[src/rtl/ldpc_iter_ctrl_if.sv]
// Demapper/core side bundle for ldpc_iter_ctrl: frame input, iteration handshakes, LLR load port, status.
// The master modport drives the frame and core feedback; the slave modport is the controller.
interface ldpc_iter_ctrl_if #(
  parameter int D_WID  = 6,
  parameter int ADDR_W = 14
);
  logic [D_WID-1:0]  data_in;
  logic              sync_in;
  logic              rate;
  logic [4:0]        max_iter;
  logic              chk_done;
  logic              chk_pass;
  logic              out_done;

  logic              load_en;
  logic [ADDR_W-1:0] load_addr;
  logic [D_WID-1:0]  load_data;
  logic              rate_q;
  logic              iter_start;
  logic              out_start;
  logic              busy;
  logic [4:0]        num_iter;
  logic              frm_err;
  logic              drop;

  modport master (
    output data_in, sync_in, rate, max_iter, chk_done, chk_pass, out_done,
    input  load_en, load_addr, load_data, rate_q, iter_start, out_start,
           busy, num_iter, frm_err, drop
  );

  modport slave (
    input  data_in, sync_in, rate, max_iter, chk_done, chk_pass, out_done,
    output load_en, load_addr, load_data, rate_q, iter_start, out_start,
           busy, num_iter, frm_err, drop
  );
endinterface

[src/rtl/ldpc_iter_ctrl.sv]
// LDPC frame sequencer: loads one frame of LLRs, runs iterations until max or (LDPC_EARLY_STOP_EN) parity pass.
// Load path 1 cycle; chk_done -> next start 2 cycles; no backpressure, samples arriving while busy are dropped.
module ldpc_iter_ctrl #(
  parameter int D_WID     = 6,
  parameter int FRAME_LEN = 9216,
  parameter int ADDR_W    = 14
) (
  input  logic                clk,
  input  logic                reset,
  ldpc_iter_ctrl_if.slave     bus
);

  typedef enum logic [2:0] {IDLE, LOAD, ITER, WAIT, OUT} state_t;

  localparam logic [ADDR_W-1:0] LAST_ADDR = ADDR_W'(FRAME_LEN - 1);

  state_t            state, state_nx;
  logic [ADDR_W-1:0] wr_cnt, wr_cnt_nx;
  logic [4:0]        iter_cnt, iter_cnt_nx;
  logic [4:0]        max_lat, max_lat_nx;
  logic              out_pend, out_pend_nx;

  logic              load_en_q, load_en_nx;
  logic [ADDR_W-1:0] load_addr_q, load_addr_nx;
  logic [D_WID-1:0]  load_data_q, load_data_nx;
  logic              rate_q_q, rate_q_nx;
  logic              iter_start_q, iter_start_nx;
  logic              out_start_q, out_start_nx;
  logic              busy_q, busy_nx;
  logic [4:0]        num_iter_q, num_iter_nx;
  logic              frm_err_q, frm_err_nx;
  logic              drop_q, drop_nx;

  logic [4:0]        iter_inc;
  logic              early;
  logic              stop;

`ifdef LDPC_EARLY_STOP_EN
  assign early = bus.chk_pass;
`else
  assign early = 1'b0;
`endif

  assign iter_inc = iter_cnt + 5'd1;
  assign stop     = early | (iter_inc == max_lat);

  always_ff @(posedge clk) begin
    if (reset) begin
      state        <= IDLE;
      wr_cnt       <= '0;
      iter_cnt     <= '0;
      max_lat      <= '0;
      out_pend     <= 1'b0;
      load_en_q    <= 1'b0;
      load_addr_q  <= '0;
      load_data_q  <= '0;
      rate_q_q     <= 1'b0;
      iter_start_q <= 1'b0;
      out_start_q  <= 1'b0;
      busy_q       <= 1'b0;
      num_iter_q   <= '0;
      frm_err_q    <= 1'b0;
      drop_q       <= 1'b0;
    end else begin
      state        <= state_nx;
      wr_cnt       <= wr_cnt_nx;
      iter_cnt     <= iter_cnt_nx;
      max_lat      <= max_lat_nx;
      out_pend     <= out_pend_nx;
      load_en_q    <= load_en_nx;
      load_addr_q  <= load_addr_nx;
      load_data_q  <= load_data_nx;
      rate_q_q     <= rate_q_nx;
      iter_start_q <= iter_start_nx;
      out_start_q  <= out_start_nx;
      busy_q       <= busy_nx;
      num_iter_q   <= num_iter_nx;
      frm_err_q    <= frm_err_nx;
      drop_q       <= drop_nx;
    end
  end

  always_comb begin
    state_nx      = state;
    wr_cnt_nx     = wr_cnt;
    iter_cnt_nx   = iter_cnt;
    max_lat_nx    = max_lat;
    out_pend_nx   = 1'b0;
    load_en_nx    = 1'b0;
    load_addr_nx  = load_addr_q;
    load_data_nx  = load_data_q;
    rate_q_nx     = rate_q_q;
    iter_start_nx = 1'b0;
    // out_start trails the WAIT->OUT transition by one cycle to match iter_start timing
    out_start_nx  = out_pend;
    num_iter_nx   = num_iter_q;
    frm_err_nx    = 1'b0;
    drop_nx       = 1'b0;

    case (state)
      IDLE: begin
        if (bus.sync_in) begin
          rate_q_nx    = bus.rate;
          max_lat_nx   = (bus.max_iter == 5'd0) ? 5'd1 : bus.max_iter;
          load_en_nx   = 1'b1;
          load_addr_nx = '0;
          load_data_nx = bus.data_in;
          wr_cnt_nx    = ADDR_W'(1);
          state_nx     = (FRAME_LEN == 1) ? ITER : LOAD;
        end
      end
      LOAD: begin
        if (bus.sync_in) begin
          load_en_nx   = 1'b1;
          load_addr_nx = wr_cnt;
          load_data_nx = bus.data_in;
          wr_cnt_nx    = wr_cnt + 1'b1;
          if (wr_cnt == LAST_ADDR) state_nx = ITER;
        end else begin
          // short frame: discard, leave iteration count and num_iter alone
          frm_err_nx = 1'b1;
          state_nx   = IDLE;
        end
      end
      ITER: begin
        drop_nx       = bus.sync_in;
        iter_start_nx = 1'b1;
        state_nx      = WAIT;
      end
      WAIT: begin
        drop_nx = bus.sync_in;
        if (bus.chk_done) begin
          iter_cnt_nx = iter_inc;
          if (stop) begin
            state_nx    = OUT;
            out_pend_nx = 1'b1;
            num_iter_nx = iter_inc;
          end else begin
            state_nx = ITER;
          end
        end
      end
      OUT: begin
        drop_nx = bus.sync_in;
        if (bus.out_done) begin
          state_nx    = IDLE;
          iter_cnt_nx = '0;
        end
      end
      default: state_nx = IDLE;
    endcase

    busy_nx = (state_nx != IDLE);
  end

  assign bus.load_en    = load_en_q;
  assign bus.load_addr  = load_addr_q;
  assign bus.load_data  = load_data_q;
  assign bus.rate_q     = rate_q_q;
  assign bus.iter_start = iter_start_q;
  assign bus.out_start  = out_start_q;
  assign bus.busy       = busy_q;
  assign bus.num_iter   = num_iter_q;
  assign bus.frm_err    = frm_err_q;
  assign bus.drop       = drop_q;

endmodule

[src/flat_wrapper.sv]
// flat-port wrapper written by rule: the top's interface ports become plain ports
module ldpc_iter_ctrl_flat 
#(
  parameter int D_WID     = 6,
  parameter int FRAME_LEN = 9216,
  parameter int ADDR_W    = 14
)
  (clk, reset, bus_data_in, bus_sync_in, bus_rate, bus_max_iter, bus_chk_done, bus_chk_pass, bus_out_done, bus_load_en, bus_load_addr, bus_load_data, bus_rate_q, bus_iter_start, bus_out_start, bus_busy, bus_num_iter, bus_frm_err, bus_drop);
  ldpc_iter_ctrl_if #(.D_WID(D_WID), .ADDR_W(ADDR_W)) bus_i ();
  input  logic clk;
  input  logic reset;
  input wire logic [$bits(bus_i.data_in)-1:0] bus_data_in;
  input wire logic [$bits(bus_i.sync_in)-1:0] bus_sync_in;
  input wire logic [$bits(bus_i.rate)-1:0] bus_rate;
  input wire logic [$bits(bus_i.max_iter)-1:0] bus_max_iter;
  input wire logic [$bits(bus_i.chk_done)-1:0] bus_chk_done;
  input wire logic [$bits(bus_i.chk_pass)-1:0] bus_chk_pass;
  input wire logic [$bits(bus_i.out_done)-1:0] bus_out_done;
  output wire logic [$bits(bus_i.load_en)-1:0] bus_load_en;
  output wire logic [$bits(bus_i.load_addr)-1:0] bus_load_addr;
  output wire logic [$bits(bus_i.load_data)-1:0] bus_load_data;
  output wire logic [$bits(bus_i.rate_q)-1:0] bus_rate_q;
  output wire logic [$bits(bus_i.iter_start)-1:0] bus_iter_start;
  output wire logic [$bits(bus_i.out_start)-1:0] bus_out_start;
  output wire logic [$bits(bus_i.busy)-1:0] bus_busy;
  output wire logic [$bits(bus_i.num_iter)-1:0] bus_num_iter;
  output wire logic [$bits(bus_i.frm_err)-1:0] bus_frm_err;
  output wire logic [$bits(bus_i.drop)-1:0] bus_drop;
  assign bus_i.data_in = bus_data_in;
  assign bus_i.sync_in = bus_sync_in;
  assign bus_i.rate = bus_rate;
  assign bus_i.max_iter = bus_max_iter;
  assign bus_i.chk_done = bus_chk_done;
  assign bus_i.chk_pass = bus_chk_pass;
  assign bus_i.out_done = bus_out_done;
  assign bus_load_en = bus_i.load_en;
  assign bus_load_addr = bus_i.load_addr;
  assign bus_load_data = bus_i.load_data;
  assign bus_rate_q = bus_i.rate_q;
  assign bus_iter_start = bus_i.iter_start;
  assign bus_out_start = bus_i.out_start;
  assign bus_busy = bus_i.busy;
  assign bus_num_iter = bus_i.num_iter;
  assign bus_frm_err = bus_i.frm_err;
  assign bus_drop = bus_i.drop;
  ldpc_iter_ctrl #(.D_WID(D_WID), .FRAME_LEN(FRAME_LEN), .ADDR_W(ADDR_W)) u_core (.clk(clk), .reset(reset), .bus(bus_i));
endmodule
[config.mk]
export PLATFORM = ihp-sg13g2
export DESIGN_NAME = ldpc_iter_ctrl_flat
export DESIGN_NICKNAME = d
export VERILOG_FILES = /design/src/rtl/ldpc_iter_ctrl_if.sv /design/src/rtl/ldpc_iter_ctrl.sv /design/src/flat_wrapper.sv
export SDC_FILE = /design/constraint.sdc
export NUM_CORES = 1
export LEC_CHECK = 0
export BUFFER_PORTS_ARGS = -buffer_cell sg13g2_buf_2
export CORE_ASPECT_RATIO = 1.1
export CORE_UTILIZATION = 55
export CTS_CLUSTER_DIAMETER = 200
export CTS_CLUSTER_SIZE = 4
export DETAILED_ROUTE_END_ITERATION = 8
export PLACE_DENSITY = 0.91
export SLEW_MARGIN = 40
export SYNTH_ARGS = -nofsm -noshare
export SYNTH_HDL_FRONTEND = slang
export SYNTH_SLANG_ARGS = --single-unit
[constraint.sdc]
create_clock -name clk -period 2.4 [get_ports clk]
set_input_delay 0.24 -clock clk [delete_from_list [all_inputs] [get_ports clk]]
set_output_delay 0.24 -clock clk [all_outputs]
set_load 0.1 [all_outputs]
==> metrics.txt, run 1 <==
post-synthesis register bit count=60; leakage power=203 nW; Area growth syn-to-layout=23.7%; sequential fraction of the synthesis area=56.8%; die height=approximately 140 um; failing checks=max-fanout violations; Final ANT Viol Nets=0; # diodes=0; power share of the clock group=34.6%; crit path DAT=around 1.6 ns; via count=2,297; Metal3 WL=around 3300 um; CP Data Required Time=2.61 ns; Metal4 wire length=~340 um; vias in the first global route=2,257; Mean Syn Cell Area=roughly 17 um^2; Yosys Warn Count=1; WS Path Type=register to register; CP endpoint kind=register; headroom to the max-slew limit=a little under nine tenths; nets=440; clock sinks=60; DR pass1 iterations=4; Num CTS Buffers=17; Final Cycle Share=slightly below 60%; IO Pins=50; Detailed Route WL=between 9000 and 10,000 um; root buffer cell=buf_4; drc violations=0; Avg WL per Cell=approximately 22 um; placed cells=between 400 and 500; final hold vios=0; share of cells above drive strength 1=between 10% and 20%; largest net degree at the start of global routing=17; Layout Skew=around 0.0034 ns; number of unique standard cell types used by synthesis=32; die area=between 15,000 and 20,000 um^2; Max Buffers Root-to-Sink=2; status=finished with violations; switch share=between 10% and 20%; post-synthesis instance total=slightly below 300; final-report setup violation count=0; RePlAce Congestion=~0.45; Sw Pwr=0.371 mW; Non-Filler Instances=424; H-tree levels=4; DP HPWL=~7000 um; post-synthesis cell area=~5200 um^2; setup TNS=0 ns; # rows=26; overall power=around 2.3 mW; IR drop worst, VDD=~4.4 mV; maximum clock rate=708 MHz; number of max-cap violations=0; RSZ-0062 raised after global routing=no; clock transition at the registers of the reported paths=0.03 ns; CP max FO=6; DR iter-0 viols=around 160; WL Metal2=around 5700 um; max-fanout violation count=1; Int Power=~1.9 mW; Congestion Overflow GR=0; Clock Latency Late Sink=0.33 ns; PD cells=approximately 360 nW/um^2; port buffer count=48; initial antenna violation count=0; Die X=around 130 um; initial core utilization=57.2%; Tapcells=0; first-pass GRT wire length=~15,000 um; cts repair resizes=0; measured slew at the worst slew-check pin=~0.36 ns; combinational power share=around 4.9%; Min-Delay Path Class=input port to register; gr usage total=7.80%; CTS tree=built; # hold bufs at CTS=0; Max Slew Vio Count=0; critical path startpoint category=register; vias per inst=5.42; share of power burned in registers=roughly three fifths; fin crit period=approximately 1.4 ns; # Post-CTS Setup Buffers=0; CORE AREA=~9100 um^2
[flip-flops by register name, summed over array words and instances (netlist names)]
name,count
u_core.bus.frm_err,1
u_core.bus.busy,1
u_core.bus.rate_q,1
u_core.wr_cnt,14
u_core.bus.num_iter,5
u_core.bus.out_start,1
u_core.state,3
u_core.bus.load_data,6
u_core.max_lat,5
u_core.out_pend,1
u_core.bus.drop,1
u_core.bus.load_addr,14
u_core.bus.iter_start,1
u_core.bus.load_en,1
u_core.iter_cnt,5
[power by group through the flow]
stage | clock, mW | sequential [mW] | combinational [mW]
3_5_place_dp | 0 | 1.39 | 0.107
2_1_floorplan | 0 | 1.42 | 0.0477
5_1_grt | 0.850 | 1.38 | 0.121
6_report | 0.788 | 1.38 | 0.111
4_1_cts | 0.799 | 1.38 | 0.108
3_3_place_gp | 0 | 1.39 | 0.105
[area by class of cell]
type	count	area, um^2
Clock buffer	17	392
Fill cell	405	2650
Multi-Input combinational cell	213	2030
Inverter	5	27.2
Tie cell	60	435
Timing Repair Buffer	65	559
Sequential cell	60	2940
Clock inverter	4	21.8
[critical path, stage by stage, from the launching register on]
cell	delay, ns
dfrbpq_1	0.22
xnor2_1	0.15
mux2_1	0.20
o21ai_1	0.18
nand3b_1	0.33
mux2_1	0.21
[cell families after synthesis]
family	Yosys count	share of synthesized area, %
simple gates	145	24.0
mux	6	2.10
flops	60	56.8
buf+inv	22	3.85
compound gates	42	7.57
other cells	1	0.140
xor+xnor	20	5.61
[placed cells by master (no fill, tap or decap)]
master    count
nor2_1       31
o21ai_1       6
nor3_1        7
nor4_2        1
and3_1        3
a221oi_1      1
or3_1         1
nand2_2       1
a22oi_1       1
nand4_1       4
nand2_1      46
or2_2         1
inv_1         9
buf_4         1
xnor2_1       6
nor2_2        2
nor4_1        3
nand3b_1      5
buf_1        17
a21o_1        1
and2_1        3
tiehi        60
nand3_1      19
buf_8        16
dfrbpq_1     60
nand2b_1      6
buf_2        48
xor2_1       14
mux2_1        6
or2_1         3
nor2b_1       9
a21oi_1      33
[cell usage after synthesis, drive strengths merged]
| cell type | number | area (um^2) |
|---|---|---|
| dfrbpq | 60 | 2940 |
| nand2 | 47 | 345 |
| a21oi | 33 | 299 |
| nor2 | 33 | 247 |
| nand3 | 19 | 172 |
| buf | 17 | 172 |
| xor2 | 14 | 203 |
| nor2b | 9 | 81.6 |
| nor3 | 7 | 63.5 |
| mux2 | 6 | 109 |
| nand2b | 6 | 54.4 |
| o21ai | 6 | 54.4 |
| xnor2 | 6 | 87.1 |
| inv | 5 | 27.2 |
| nand3b | 5 | 63.5 |
| nand4 | 4 | 43.5 |
| nor4 | 4 | 54.4 |
| or2 | 4 | 38.1 |
| and2 | 3 | 27.2 |
| and3 | 3 | 38.1 |
| a21o | 1 | 12.7 |
| a221oi | 1 | 14.5 |
| a22oi | 1 | 10.8 |
| or3 | 1 | 12.7 |
| tiehi | 1 | 7.26 |
[path summary, 6_finish.rpt]
check / slack (ns) / start / endpoint / cells past startpoint
worst max-delay path: 0.99 / u_core.iter_cnt[2] / u_core.bus.num_iter[1] / 5
worst min-delay path: 0.07 / bus_sync_in / u_core.bus.frm_err / 2
worst min register to register: 0.27 / u_core.out_pend / u_core.bus.out_start / 1
worst max register to register: 0.99 / u_core.iter_cnt[2] / u_core.bus.num_iter[1] / 5
[stage by stage]
stage	util, %	setup slack (ns)	hold slack (ns)	cell area (um^2)
floorplan	-	1.26	0.246	5610
finish	70.7	0.988	0.0654	6410
global route	70.7	0.872	0.0360	6410
global placement	66.2	1.06	0.249	5990
CTS	70.7	1.00	0.0516	6410
detailed placement	66.2	1.03	0.256	5990
[layer usage]
metal / up-vias / part of all wire [%] / global-route usage (%)
Metal2: 1003 / 61 / 23.0
Metal1: 1240 / - / -
Metal5: - / 0 / 0
Metal4: 0 / 3.6 / 0.111
Metal3: 54 / 35 / 9.89
No activity file was read; power rests on OpenSTA's default activity.
==> run 2, diff against run 1 <==
Settings changed: ABC_AREA set to 1, PLACE_DENSITY 0.91 to 0.92.
Clock period 2.4 ns to 1.3 ns, I/O delays scaled along.
==> metrics.txt, run 2 <==
RePlAce Congestion=0.470 (was 0.455); die height=135 um (was 137 um); DR pass1 iterations=4 (unchanged); initial antenna violation count=0 (unchanged); Layout Skew=0.00972 ns (was 0.00339 ns); Min-Delay Path Class=input port to register (unchanged); Final ANT Viol Nets=0 (unchanged); final-report setup violation count=3 (was 0); maximum clock rate=755 MHz (was 708 MHz); Crit-path slowest cell=dfrbpq_1 (was nand3b_1); first-pass GRT wire length=14,700 um (about the same); CTS tree=built (unchanged); FF-to-FF setup slack=-0.02 ns (was 0.99 ns); nets=490 (was 440); # diodes=0 (unchanged); Yosys top cell area share=59.3% (was 56.8%); hold path cells=3 (was 2); number of unique standard cell types used by synthesis=22 (was 32); max-fanout violation count=1 (unchanged); DR iter-0 viols=171 (was 156); CP most frequent cell=nor2_2 (was mux2_1); Hold Worst Slack=0.0255 ns (was 0.0654 ns); root buffer cell=buf_4 (unchanged); crit path DAT=1.53 ns (was 1.62 ns); IO Pins=50 (unchanged); IR drop worst, VDD=5.62 mV (was 4.37 mV); sequential fraction of the synthesis area=59.3% (was 56.8%); vias in the first global route=2,419 (was 2,257); gr usage total=7.87% (was 7.80%); clock transition at the registers of the reported paths=0.03 ns (about the same); clock sinks=60 (unchanged); RSZ-0062 raised after global routing=yes (was no); drc violations=0 (unchanged); CP Data Required Time=1.51 ns (was 2.61 ns); Max Buffers Root-to-Sink=2 (unchanged); Clock Latency Late Sink=0.33 ns (about the same); PD cells=638 nW/um^2 (was 356 nW/um^2); die area=16,900 um^2 (was 17,400 um^2); Congestion Overflow GR=0 (unchanged); vias per inst=5.65 (was 5.42); Final Cycle Share=102% (was 58.8%); synth cell count leaders=dfrbpq_1, nor2_1, nand2_1 (was dfrbpq_1, nand2_1, a21oi_1); Tapcells=0 (unchanged); most frequent cells in the layout=tiehi, dfrbpq_1, buf_2 (was dfrbpq_1, tiehi, buf_2); DP HPWL=6670 um (was 6890 um); largest net degree at the start of global routing=17 (unchanged); most common cell after layout, fill and taps aside=tiehi; Worst path max stage delay=0.20 ns (was 0.33 ns); post-synthesis register bit count=60 (unchanged); initial core utilization=58.2% (was 57.2%); WS Path Type=register to register (unchanged); Synth area leaders=dfrbpq_1, nor2_1, nand2_1 (was dfrbpq_1, nand2_1, a21oi_1); most numerous cell in the Yosys netlist=dfrbpq_1 (unchanged); top_reg_cell synth=dfrbpq_1 (unchanged); Util after Layout=78.3% (was 70.7%); Non-Filler Instances=474 (was 424); leakage power=164 nW (was 203 nW); Detailed Route WL=10,500 um (was 9260 um); reg2reg path depth=11 (was 5); port buffer count=48 (unchanged); Fillers=322 (was 405); measured slew at the worst slew-check pin=0.342 ns (was 0.363 ns); Yosys Warn Count=1 (unchanged); Die X=126 um (was 128 um); CP max FO=4 (was 6); number of max-cap violations=0 (unchanged); headroom to the max-slew limit=86.4% (was 85.5%); Avg WL per Cell=22.2 um (was 21.8 um); CORE AREA=8530 um^2 (was 9060 um^2); overall power=4.26 mW (was 2.28 mW); placed cells=424 (was 403); largest area contributor in the netlist=dfrbpq_1 (unchanged); final hold vios=0 (unchanged); Mean Syn Cell Area=16.3 um^2 (was 17.5 um^2); post-synthesis instance total=305 (was 296); Area growth syn-to-layout=34.6% (was 23.7%); Max Slew Vio Count=0 (unchanged); Num CTS Buffers=17 (unchanged); status=finished with violations (unchanged); CP delay by family, top=simple AND/OR/NAND/NOR gates (was multiplexers); H-tree levels=4 (unchanged); R2R Path End=u_core.wr_cnt[13] (was u_core.bus.num_iter[1]); failing checks=max-fanout violations, negative setup slack (was max-fanout violations); Crit path depth=11 (was 5); WP buf/inv=0 (unchanged); RR Startpoint=u_core.state[1] (was u_core.iter_cnt[2]); share of cells above drive strength 1=21.3% (was 16.5%); # rows=25 (was 26); via count=2,676 (was 2,297); worst setup margin=-0.0241 ns (was 0.988 ns); post-synthesis cell area=4960 um^2 (was 5180 um^2); CP endpoint kind=register (unchanged); worst hold start=bus_max_iter[1] (was bus_sync_in); fin crit period=1.32 ns (was 1.41 ns); crit-path cells=nor2_2, and2_2, nand2_2, nor2_2, nand2_2, nor2_2, nand3_1, nor2_2, nand2_1, nand2_1, nor2_1 (was xnor2_1, mux2_1, o21ai_1, nand3b_1, mux2_1); Min-Delay Endpoint=u_core.max_lat[1] (was u_core.bus.frm_err); critical path startpoint category=register (unchanged)
-- run 2: area by class of cell --
| class | instances | area [um^2] | area share (%) |
|---|---|---|---|
| clock buffers | 17 | 392 | 5.87 |
| clock inverters | 4 | 21.8 | 0.326 |
| inverters | 37 | 205 | 3.07 |
| flip-flops and latches | 60 | 2950 | 44.1 |
| multi-input cells | 198 | 1780 | 26.7 |
| tie cells | 60 | 435 | 6.52 |
| repair buffers | 98 | 893 | 13.4 |
-- run 2: worst max path at each step --
stage / startpoint / endpoint / slack, ns
global placement: u_core.iter_cnt[0] / u_core.bus.busy / 0.08
detailed placement: u_core.iter_cnt[0] / u_core.bus.num_iter[3] / -0.004
CTS: u_core.iter_cnt[1] / u_core.bus.num_iter[3] / 0.004
global route: u_core.wr_cnt[0] / u_core.wr_cnt[13] / -0.11
finish: u_core.state[1] / u_core.wr_cnt[13] / -0.02
floorplan: u_core.state[2] / u_core.wr_cnt[13] / 0.16
-- run 2: layer usage --
| metal | GRT usage, % | routed length (um) |
|---|---|---|
| Metal5 | 0 | 12 |
| Metal3 | 10.9 | 3900 |
| Metal4 | 0 | 869 |
| Metal2 | 22.1 | 5720 |
-- run 2: power breakdown --
group / switching, mW / total (mW) / internal (mW)
Combinational: 0.176 / 0.246 / 0.0705
Sequential: 0.0148 / 2.55 / 2.54
Clock: 0.527 / 1.46 / 0.934
Total: 0.717 / 4.26 / 3.54
-- run 2: cells by family (layout without fill, tap and decap cells) --
family,count (synthesis),count (layout),share of synthesized area [%]
buf+inv,46,156,6.11
xor+xnor,3,3,0.878
simple gates,138,138,22.6
flops,60,60,59.3
other cells,1,60,0.146
compound gates,57,57,11.0
-- run 2: what timing repair did --
action	4_1_cts	5_1_grt
hold buffers	10	0
gates resized for setup	1	23
setup buffers	1	18
endpoints found under the setup margin	6	19
pin swaps	1	19
cloned	0	0
endpoints found under the hold margin	11	0
-- run 2: metrics by stage --
step | setup TNS (ns) | area (um^2) | worst slack [ns]
CTS | 0 | 6460 | 0.00373
global route | -0.737 | 6680 | -0.112
detailed placement | -0.00354 | 5880 | -0.00354
finish | -0.0528 | 6680 | -0.0241
floorplan | 0 | 5390 | 0.165
global placement | 0 | 5880 | 0.0802
-- run 2: worst reg2reg max path, stage by stage, from the launching register on --
cell and delay (ns):
dfrbpq_1 0.20, nor2_2 0.08, and2_2 0.15, nand2_2 0.07, nor2_2 0.08, nand2_2 0.07
nor2_2 0.10, nand3_1 0.19, nor2_2 0.13, nand2_1 0.07, nand2_1 0.05, nor2_1 0.03
==> run 3, diff against run 2 <==
Settings changed: CTS_BUF_LIST set to sg13g2_buf_16.
==> metrics.txt, run 3 (same netlist as run 2, synthesis figures left out) <==
number of max-cap violations=0 (unchanged); # diodes=0 (unchanged); CORE AREA=8530 um^2 (unchanged); clock transition at the registers of the reported paths=0.02 ns (was 0.03 ns); via count=2,692 (was 2,676); initial antenna violation count=0 (unchanged); CP most frequent cell=nand2_2 (was nor2_2); Die X=126 um (unchanged); first-pass GRT wire length=14,500 um (was 14,700 um); status=finished with violations (unchanged); most common cell after layout, fill and taps aside=tiehi (unchanged); IR drop worst, VDD=5.89 mV (was 5.62 mV); Num CTS Buffers=17 (unchanged); headroom to the max-slew limit=91.1% (was 86.4%); # rows=25 (unchanged); Area growth syn-to-layout=41.1% (was 34.6%); DR iter-0 viols=191 (was 171); IO Pins=50 (unchanged); die area=16,900 um^2 (unchanged); CP max FO=6 (was 4); hold path cells=2 (was 3); vias in the first global route=2,388 (was 2,419); RSZ-0062 raised after global routing=yes (unchanged); initial core utilization=58.2% (unchanged); max-fanout violation count=1 (unchanged); port buffer count=48 (unchanged); reg2reg path depth=12 (was 11); setup TNS=-0.112 ns (was -0.0528 ns); RePlAce Congestion=0.470 (unchanged); H-tree levels=4 (unchanged); CP Data Required Time=1.39 ns (was 1.51 ns); crit path DAT=1.43 ns (was 1.53 ns); RR Startpoint=u_core.iter_cnt[0] (was u_core.state[1]); Congestion Overflow GR=0 (unchanged); DP HPWL=6670 um (unchanged); share of cells above drive strength 1=22.0% (was 21.3%); Clock Latency Late Sink=0.21 ns (was 0.33 ns); most frequent cells in the layout=tiehi, dfrbpq_1, buf_2, buf_1, nor2_1 (was tiehi, dfrbpq_1, buf_2); die height=135 um (unchanged); largest net degree at the start of global routing=17 (unchanged); WS Path Type=register to register (unchanged); critical path startpoint category=register (unchanged); Tapcells=0 (unchanged); Min-Delay Path Class=input port to register (unchanged); area of the multi-input gates=1780 um^2 (about the same); failing checks=max-fanout violations, negative setup slack (unchanged); worst setup margin=-0.0470 ns (was -0.0241 ns); crit-path cells=nand2_2, nor2_2, nand2_2, buf_1, nand2_2, nand3_1, nand2_2, nand2_2, inv_2, nand2_2, nor2b_1, nor3_1 (was nor2_2, and2_2, nand2_2, nor2_2, nand2_2, nor2_2, nand3_1, nor2_2, nand2_1, nand2_1, nor2_1); CTS tree=built (unchanged); placed cells=424 (unchanged); Final ANT Viol Nets=0 (unchanged); # hold bufs at CTS=0 (was 10); Layout Skew=0.0100 ns (was 0.00972 ns); Avg WL per Cell=23.0 um (was 22.2 um); Min-Delay Endpoint=u_core.bus.frm_err (was u_core.max_lat[1]); final-report setup violation count=7 (was 3); Max Slew Vio Count=0 (unchanged); PD cells=766 nW/um^2 (was 638 nW/um^2); CP endpoint kind=register (unchanged); Worst path max stage delay=0.21 ns (was 0.20 ns); FF-to-FF setup slack=-0.05 ns (was -0.02 ns); vias per inst=5.63 (was 5.65); Max Buffers Root-to-Sink=2 (unchanged); worst hold start=bus_sync_in (was bus_max_iter[1]); nets=494 (was 490); gr usage total=7.95% (was 7.87%); Detailed Route WL=11,000 um (was 10,500 um); leakage power=159 nW (was 164 nW); cell area after placement=5880 um^2 (unchanged); drc violations=0 (unchanged); maximum clock rate=742 MHz (was 755 MHz); Non-Filler Instances=478 (was 474); DR pass1 iterations=4 (unchanged); Fillers=280 (was 322); Crit-path slowest cell=dfrbpq_2 (was dfrbpq_1); measured slew at the worst slew-check pin=0.222 ns (was 0.342 ns); Storage cell area=2950 um^2 (unchanged); Final Cycle Share=104% (was 102%); post-layout instance area=7000 um^2 (was 6680 um^2); R2R Path End=u_core.bus.num_iter[0] (was u_core.wr_cnt[13]); root buffer cell=buf_16 (was buf_4); clock sinks=60 (unchanged); fin crit period=1.35 ns (was 1.32 ns); final hold vios=0 (unchanged)
==> run 3: cell count changes in the layout (fill, tap and decap cells not counted), sizes merged <==
cell	previous run	this run
dlygate4sd3	10	0
buf	105	119
==> run 3: critical path: cells and delay by family (launching register included) <==
| kind | cells | cell delay, ns |
|---|---|---|
| flops | 1 | 0.21 |
| simple gates | 10 | 0.83 |
| buf+inv | 2 | 0.16 |
==> run 3: routing by layer <==
layer   share of wire [%]  routed length [um]  track usage, %  vias up
Metal1                  -                   -               -     1333
Metal2                 56                6210            23.1     1228
Metal3                 36                3910            10.4      129
Metal4                7.9                 872           0.143        2
Metal5               0.16                  18               0        -
==> run 3: power breakdown <==
| group | internal, mW | switching [mW] |
|---|---|---|
| registers | 2.54 | 0.0156 |
| logic | 0.0552 | 0.173 |
| clock network | 1.89 | 0.682 |
==> run 3: cell type report <==
cell class	count	area share, %
Sequential cell	60	42.1
Tie cell	60	6.22
Multi-Input combinational cell	198	25.5
Inverter	37	2.96
Clock inverter	4	0.311
Timing Repair Buffer	102	11.9
Clock buffer	17	11.0
==> run 3: stage by stage <==
stage | hold slack [ns] | power [mW] | util [%] | worst slack [ns]
floorplan | 0.186 | 2.72 | - | 0.165
global placement | 0.255 | 2.78 | 68.9 | 0.0802
detailed placement | 0.260 | 2.78 | 68.9 | -0.00354
CTS | 0.0430 | 5.35 | 78.7 | 0.0110
global route | 0.0479 | 5.47 | 82.1 | -0.118
finish | 0.0570 | 5.36 | 82.1 | -0.0470
==> run 3: timing repair <==
| action | CTS | global route |
|---|---|---|
| endpoints found under the hold margin | 0 | 0 |
| pin swaps | 2 | 21 |
| setup endpoints to repair | 8 | 16 |
| resized for setup | 4 | 24 |
| setup buffers | 4 | 29 |
==> run 3: how the worst max path moves through the flow <==
stage	from	endpoint	slack (ns)	cells after the start
global placement	u_core.iter_cnt[0]	u_core.bus.busy	0.08	10
global route	u_core.iter_cnt[1]	u_core.bus.num_iter[0]	-0.12	12
floorplan	u_core.state[2]	u_core.wr_cnt[13]	0.16	12
finish	u_core.iter_cnt[0]	u_core.bus.num_iter[0]	-0.05	12
detailed placement	u_core.iter_cnt[0]	u_core.bus.num_iter[3]	-0.004	11
CTS	u_core.state[1]	u_core.wr_cnt[13]	0.01	11
